$ cat src/rtl/synapse_event_dispatcher.sv
// Synaptic event dispatcher: queues presynaptic spikes, walks every target of the
// popped source through a weight table and emits one event per nonzero weight.
module synapse_event_dispatcher #(
  parameter int SRC_WIDTH    = 6,
  parameter int TGT_WIDTH    = 3,
  parameter int WEIGHT_WIDTH = 8,
  parameter int FIFO_DEPTH   = 8,
  parameter int SKIP_ZERO    = 1
) (
  input  logic                              clk,
  input  logic                              rst_n,
  input  logic                              enable,
  input  logic                              spk_in_valid,
  output logic                              spk_in_ready,
  input  logic [SRC_WIDTH-1:0]              spk_in_src,
  input  logic                              cfg_we,
  input  logic [SRC_WIDTH+TGT_WIDTH-1:0]    cfg_addr,
  input  logic [WEIGHT_WIDTH:0]             cfg_wdata,
  output logic                              syn_valid,
  input  logic                              syn_ready,
  output logic [TGT_WIDTH-1:0]              syn_target,
  output logic [WEIGHT_WIDTH-1:0]           syn_weight,
  output logic                              syn_excitatory,
  output logic                              busy,
  output logic [$clog2(FIFO_DEPTH):0]       fifo_count,
  output logic [31:0]                       events_out
);

  localparam int PTR_W  = $clog2(FIFO_DEPTH);
  localparam int CNT_W  = PTR_W + 1;
  localparam int ADDR_W = SRC_WIDTH + TGT_WIDTH;

  typedef enum logic [1:0] {S_IDLE, S_READ, S_EMIT} state_t;

  state_t                 state, state_nxt;
  logic [SRC_WIDTH-1:0]   fifo_mem [FIFO_DEPTH];
  logic [PTR_W-1:0]       wr_ptr, rd_ptr;
  logic [CNT_W-1:0]       count;
  logic                   fifo_full, fifo_empty, push, pop;

  logic [WEIGHT_WIDTH:0]  wtab [1 << ADDR_W];
  logic [WEIGHT_WIDTH:0]  rd_data;
  logic [SRC_WIDTH-1:0]   cur_src;
  logic [TGT_WIDTH-1:0]   cur_tgt;
  logic                   handshake, out_free, is_skip, load_out, advance;

  assign fifo_full    = (count == CNT_W'(FIFO_DEPTH));
  assign fifo_empty   = (count == '0);
  // Ready depends only on occupancy, so a full FIFO refuses even when popping.
  assign spk_in_ready = !fifo_full;
  assign push         = spk_in_valid && !fifo_full;
  assign pop          = (state == S_IDLE) && enable && !fifo_empty;
  assign fifo_count   = count;
  assign busy         = (state != S_IDLE) || !fifo_empty;

  assign handshake = syn_valid && syn_ready;
  assign out_free  = !syn_valid || syn_ready;
  assign is_skip   = (SKIP_ZERO != 0) && (rd_data[WEIGHT_WIDTH-1:0] == '0);

  // NOTE: storage arrays carry no reset so they map onto plain RAM; only control state is reset.
  always_ff @(posedge clk) begin
    if (push) fifo_mem[wr_ptr] <= spk_in_src;
  end

  // NOTE: sequential state always uses non-blocking assignment so every flop samples pre-edge values.
  always_ff @(posedge clk) begin
    if (!rst_n) begin
      wr_ptr <= '0;
      rd_ptr <= '0;
      count  <= '0;
    end else begin
      if (push) wr_ptr <= wr_ptr + 1'b1;
      if (pop)  rd_ptr <= rd_ptr + 1'b1;
      case ({push, pop})
        2'b10:   count <= count + 1'b1;
        2'b01:   count <= count - 1'b1;
        default: ;
      endcase
    end
  end

  // Read-first table: a write and a read to one address in the same cycle return old data.
  always_ff @(posedge clk) begin
    if (cfg_we)             wtab[cfg_addr] <= cfg_wdata;
    if (state == S_READ)    rd_data        <= wtab[{cur_src, cur_tgt}];
  end

  // NOTE: every always_comb output gets a default first, so no path can infer a latch.
  always_comb begin
    state_nxt = state;
    load_out  = 1'b0;
    advance   = 1'b0;
    case (state)
      S_IDLE: if (pop) state_nxt = S_READ;
      S_READ: state_nxt = S_EMIT;
      S_EMIT: begin
        if (is_skip) begin
          advance = 1'b1;
        end else if (out_free) begin
          load_out = 1'b1;
          advance  = 1'b1;
        end
      end
      default: state_nxt = S_IDLE;
    endcase
    if (advance) state_nxt = (cur_tgt == '1) ? S_IDLE : S_READ;
  end

  always_ff @(posedge clk) begin
    if (!rst_n) begin
      state   <= S_IDLE;
      cur_src <= '0;
      cur_tgt <= '0;
    end else begin
      state <= state_nxt;
      if (pop) begin
        cur_src <= fifo_mem[rd_ptr];
        cur_tgt <= '0;
      end else if (advance) begin
        cur_tgt <= cur_tgt + 1'b1;
      end
    end
  end

  // The output register holds an event until accepted; the next target's read overlaps it.
  always_ff @(posedge clk) begin
    if (!rst_n) begin
      syn_valid      <= 1'b0;
      syn_target     <= '0;
      syn_weight     <= '0;
      syn_excitatory <= 1'b0;
    end else if (load_out) begin
      syn_valid      <= 1'b1;
      syn_target     <= cur_tgt;
      syn_weight     <= rd_data[WEIGHT_WIDTH-1:0];
      syn_excitatory <= !rd_data[WEIGHT_WIDTH];
    end else if (handshake) begin
      syn_valid      <= 1'b0;
    end
  end

  always_ff @(posedge clk) begin
    if (!rst_n)                              events_out <= '0;
    else if (handshake && events_out != '1)  events_out <= events_out + 32'd1;
  end

endmodule

$ cat config.mk
export PLATFORM = ihp-sg13g2
export DESIGN_NAME = synapse_event_dispatcher
export DESIGN_NICKNAME = d
export VERILOG_FILES = /design/src/rtl/synapse_event_dispatcher.sv
export SDC_FILE = /design/constraint.sdc
export NUM_CORES = 2
export LEC_CHECK = 0
export BUFFER_PORTS_ARGS = -buffer_cell sg13g2_buf_1
export CAP_MARGIN = 30
export CORE_AREA = 30 30 742 1455
export CTS_CLUSTER_DIAMETER = 60
export DETAILED_ROUTE_END_ITERATION = 7
export DIE_AREA = 0 0 772 1485
export PLACE_DENSITY_LB_ADDON = 0.15
export SLEW_MARGIN = 5
export SYNTH_ARGS = -nofsm -noshare
export SYNTH_HDL_FRONTEND = slang
export SYNTH_MEMORY_MAX_BITS = 65536
export SYNTH_SLANG_ARGS = --single-unit
$ cat constraint.sdc
create_clock -name clk -period 2.39 [get_ports clk]
set_input_delay 0.1195 -clock clk [delete_from_list [all_inputs] [get_ports clk]]
set_output_delay 0.1195 -clock clk [all_outputs]
set_load 0.03 [all_outputs]
==> results.toml <==
[outcome]
status = "complete, but fails checks"
violations = "fanout limit, setup timing"

[pwr]
p_per_area_nw_per_um2 = 418
p_sw_mw = 37.3
p_sw_frac = 0.180
p_leak_nw = 35700
clkPwrFrac = 0.363
pwr-share-seq = 0.537
internal_power_mw = 170
power_frac_comb = 0.100
vdd_ir_drop_max_v = 0.0132

[critical_path]
r2r_end = "rd_data[0]"
timing.critical_path.mode_cell = "buf_16"
cp.required_ns = 2.83
path_class = "reg -> reg"
arrival_ns = 3.19
rrSetupSlack_ns = -0.35
crit_chain = "buf_16 -> buf_16 -> buf_16 -> buf_16 -> mux4_1 -> mux2_2 -> a22oi_1 -> buf_8 -> nand2b_2 -> nand3_1 -> nor4_2 -> a221oi_1 -> buf_2 -> or3_1"
startpoint_type = "flip-flop"
timing.rr.start = "cur_tgt[0]"
r2r_cells = 14
cpPeakStageDelay_ns = 0.43
cp-end-kind = "flip-flop"
crit_slowest_cell = "nor4_2"
worstPathMaxFanout = 3

[sta]
worstMarginPinSlew_ns = 0.720
setup_viol = 9
fin_ws_ns = -0.355
fmaxAchievable_mhz = 364
min_period_over_period = 1.15
drv_fanout = 4
report.final.slew_viol_count = 0
min_period_ns = 2.74
rsz0062_at_grt = "true"
hold_viol = 0
maxSlewHeadroom = 0.713
skew_ns = 0.0164

[clocking]
cts_tree = "done"
cts.reportedPaths.clkPinSlew_ns = 0.02
clk_path_buf_depth = 5
h-tree-depth = 7
root_buffer = "buf_16"
clock_latency_ns = 0.56
cts_made_buffers = 763
cts_sinks = 4731

[layout]
area_growth_pct = 22.9
final_nets = 22300
fill_cells = 54000
layout_commonest_cell = "mux2_1"
final_cell_mix = "mux2_1, tiehi, dfrbpq_1, buf_1, mux4_1"
drive_gt1_frac = 0.114
final_util = 0.491
fin_cells = 22400

[detailed_routing]
drc_errors = 0
first_iter_violations = 11000
num_vias = 145000
drtPass1Iterations = 7
postRouteWirelength_um = 1100000
ant_nets = 0
wl_per_cell_um = 49.1
viasPerCell = 6.50

[place]
port_buffers = 80
dp_hpwl_um = 866000
dp_slack_ns = -1.15
dp_cells = 21400
place.gp.congestion = 0.485

[grt]
grt_pass1_wl_um = 1480000
grt_max_degree = 9
grt_remaining_overflow = 0
antenna_found_initial = 88
grt_pass1_vias = 148000
track_usage = 0.119

[floorplan]
die_w_um = 772
io_pins = 81
fp-row-count = 376
start_util = 0.399
core_area_um2 = 1010000
die-area_um2 = 1150000
die_height_um = 1490
tap_cells = 0

[hold_path]
min_to = "syn_weight[5]"
hp-class = "reg -> reg"
hold_start = "syn_weight[5]"
hold_path_depth = 2

[logic_synthesis]
synth_cells = 15200
ys_types = 34
ys_ff_latch = 4731
synthFlopType = "dfrbpq_1"
avgSynthCellArea_um2 = 26.6
seq_area_frac_synth = 0.574
synth_area_um2 = 404000
yosysWarnings = 1

[job]
maxCapViolations = 0
-- Yosys cell counts (all sizes together), types with 15 or more instances --
cell type | n | area share
a21o | 34 | 0.0011
a21oi | 126 | 0.0028
a221oi | 157 | 0.0056
a22oi | 146 | 0.0039
and2 | 57 | 0.0013
buf | 1771 | 0.044
dfrbpq | 4731 | 0.57
inv | 28 | 0.00038
mux2 | 4767 | 0.21
mux4 | 1105 | 0.10
nand2 | 417 | 0.0075
nand2b | 423 | 0.0095
nand3 | 115 | 0.0026
nand4 | 29 | 0.00078
nor2 | 555 | 0.010
nor2b | 42 | 0.00094
nor3 | 59 | 0.0013
nor4 | 30 | 0.00084
o21ai | 488 | 0.011
or2 | 30 | 0.00067
xnor2 | 26 | 0.00093
xor2 | 15 | 0.00054
-- per-stage QoR --
stage	setup TNS (ns)	cell area [um2]	hold WS [ns]	total power, mW
final	-2.13	496000	0.306	207
after global routing	-3.48	496000	0.0363	212
after CTS	-2.74	496000	0.000504	207
after detailed placement	-6.55	456000	0.300	132
after global placement	-7.00	456000	0.288	132
after floorplan	0	438000	0.289	124
-- worst max-delay path: cells and delay by family, from the launching register on --
family | cells | cell delay [ns]
multiplexers | 2 | 0.39
flip-flops | 1 | 0.25
AND/OR/NAND/NOR | 4 | 0.87
AO/OA/AOI/OAI | 2 | 0.49
buffers and inverters | 6 | 0.61
-- how the worst max path moves through the flow --
stage                   start              to  slack, ns  depth (start not counted)
4_1_cts            cur_tgt[0]      rd_data[0]      -0.48                         14
2_1_floorplan  events_out[14]  events_out[16]       0.60                         14
5_1_grt            cur_tgt[0]      rd_data[0]      -0.48                         14
6_report           cur_tgt[0]      rd_data[0]      -0.35                         14
3_3_place_gp       cur_tgt[1]      rd_data[8]      -1.09                         13
3_5_place_dp       cur_tgt[1]      rd_data[0]      -1.15                         13
-- final cells by class --
type                       count  area, um2  share of cell area
timing repair buffer        3371      38800              0.0783
multi-input combinational   8659     154000               0.311
antenna                       22        120            0.000241
clock inverter                19        125            0.000252
tie                         4731      34300              0.0692
inverter                      28        152            0.000307
clock buffer                 810      36700              0.0739
sequential                  4731     232000               0.467
-- power groups by stage --
stage	Sequential, mW	Combinational (mW)	Clock, mW
2_1_floorplan	112	12.2	0
3_3_place_gp	112	20.0	0
3_5_place_dp	112	20.0	0
4_1_cts	111	20.6	75.3
5_1_grt	112	21.9	78.2
6_report	111	20.7	75.3
-- sequential cells by signal (all words and copies together), names as in the netlist --
signal	count
cur_src	6
cur_tgt	3
events_out	32
fifo_count	4
fifo_mem	48
rd_data	9
rd_ptr	3
state	2
syn_excitatory	1
syn_target	3
syn_valid	1
syn_weight	8
wr_ptr	3
wtab	4608
-- cell families after synthesis --
family / count (synthesis) / synth area share
muxes: 5872 / 0.319
buffers and inverters: 1799 / 0.0448
and+or+nand+nor: 1795 / 0.0367
other: 1 / 0.0000180
DFF: 4731 / 0.574
AOI/OAI and AO/OA: 951 / 0.0244
xor gates and xnor gates: 41 / 0.00147
-- per-layer routing --
layer	wire length, um	vias up	GRT usage
Metal4	63500	183	0.0106
Metal1	-	69900	-
Metal5	2370	-	0.000372
Metal2	625000	70900	0.322
Metal3	408000	4359	0.160
-- what timing repair did --
action                     CTS  global route
hold buffers                46             0
cloned                       0             0
gates resized for setup    217            52
hold endpoints to repair   578             0
pin swaps                   74            47
setup buffers               41            11
setup endpoints to repair    9             9
(Power assumes the default switching activity.)
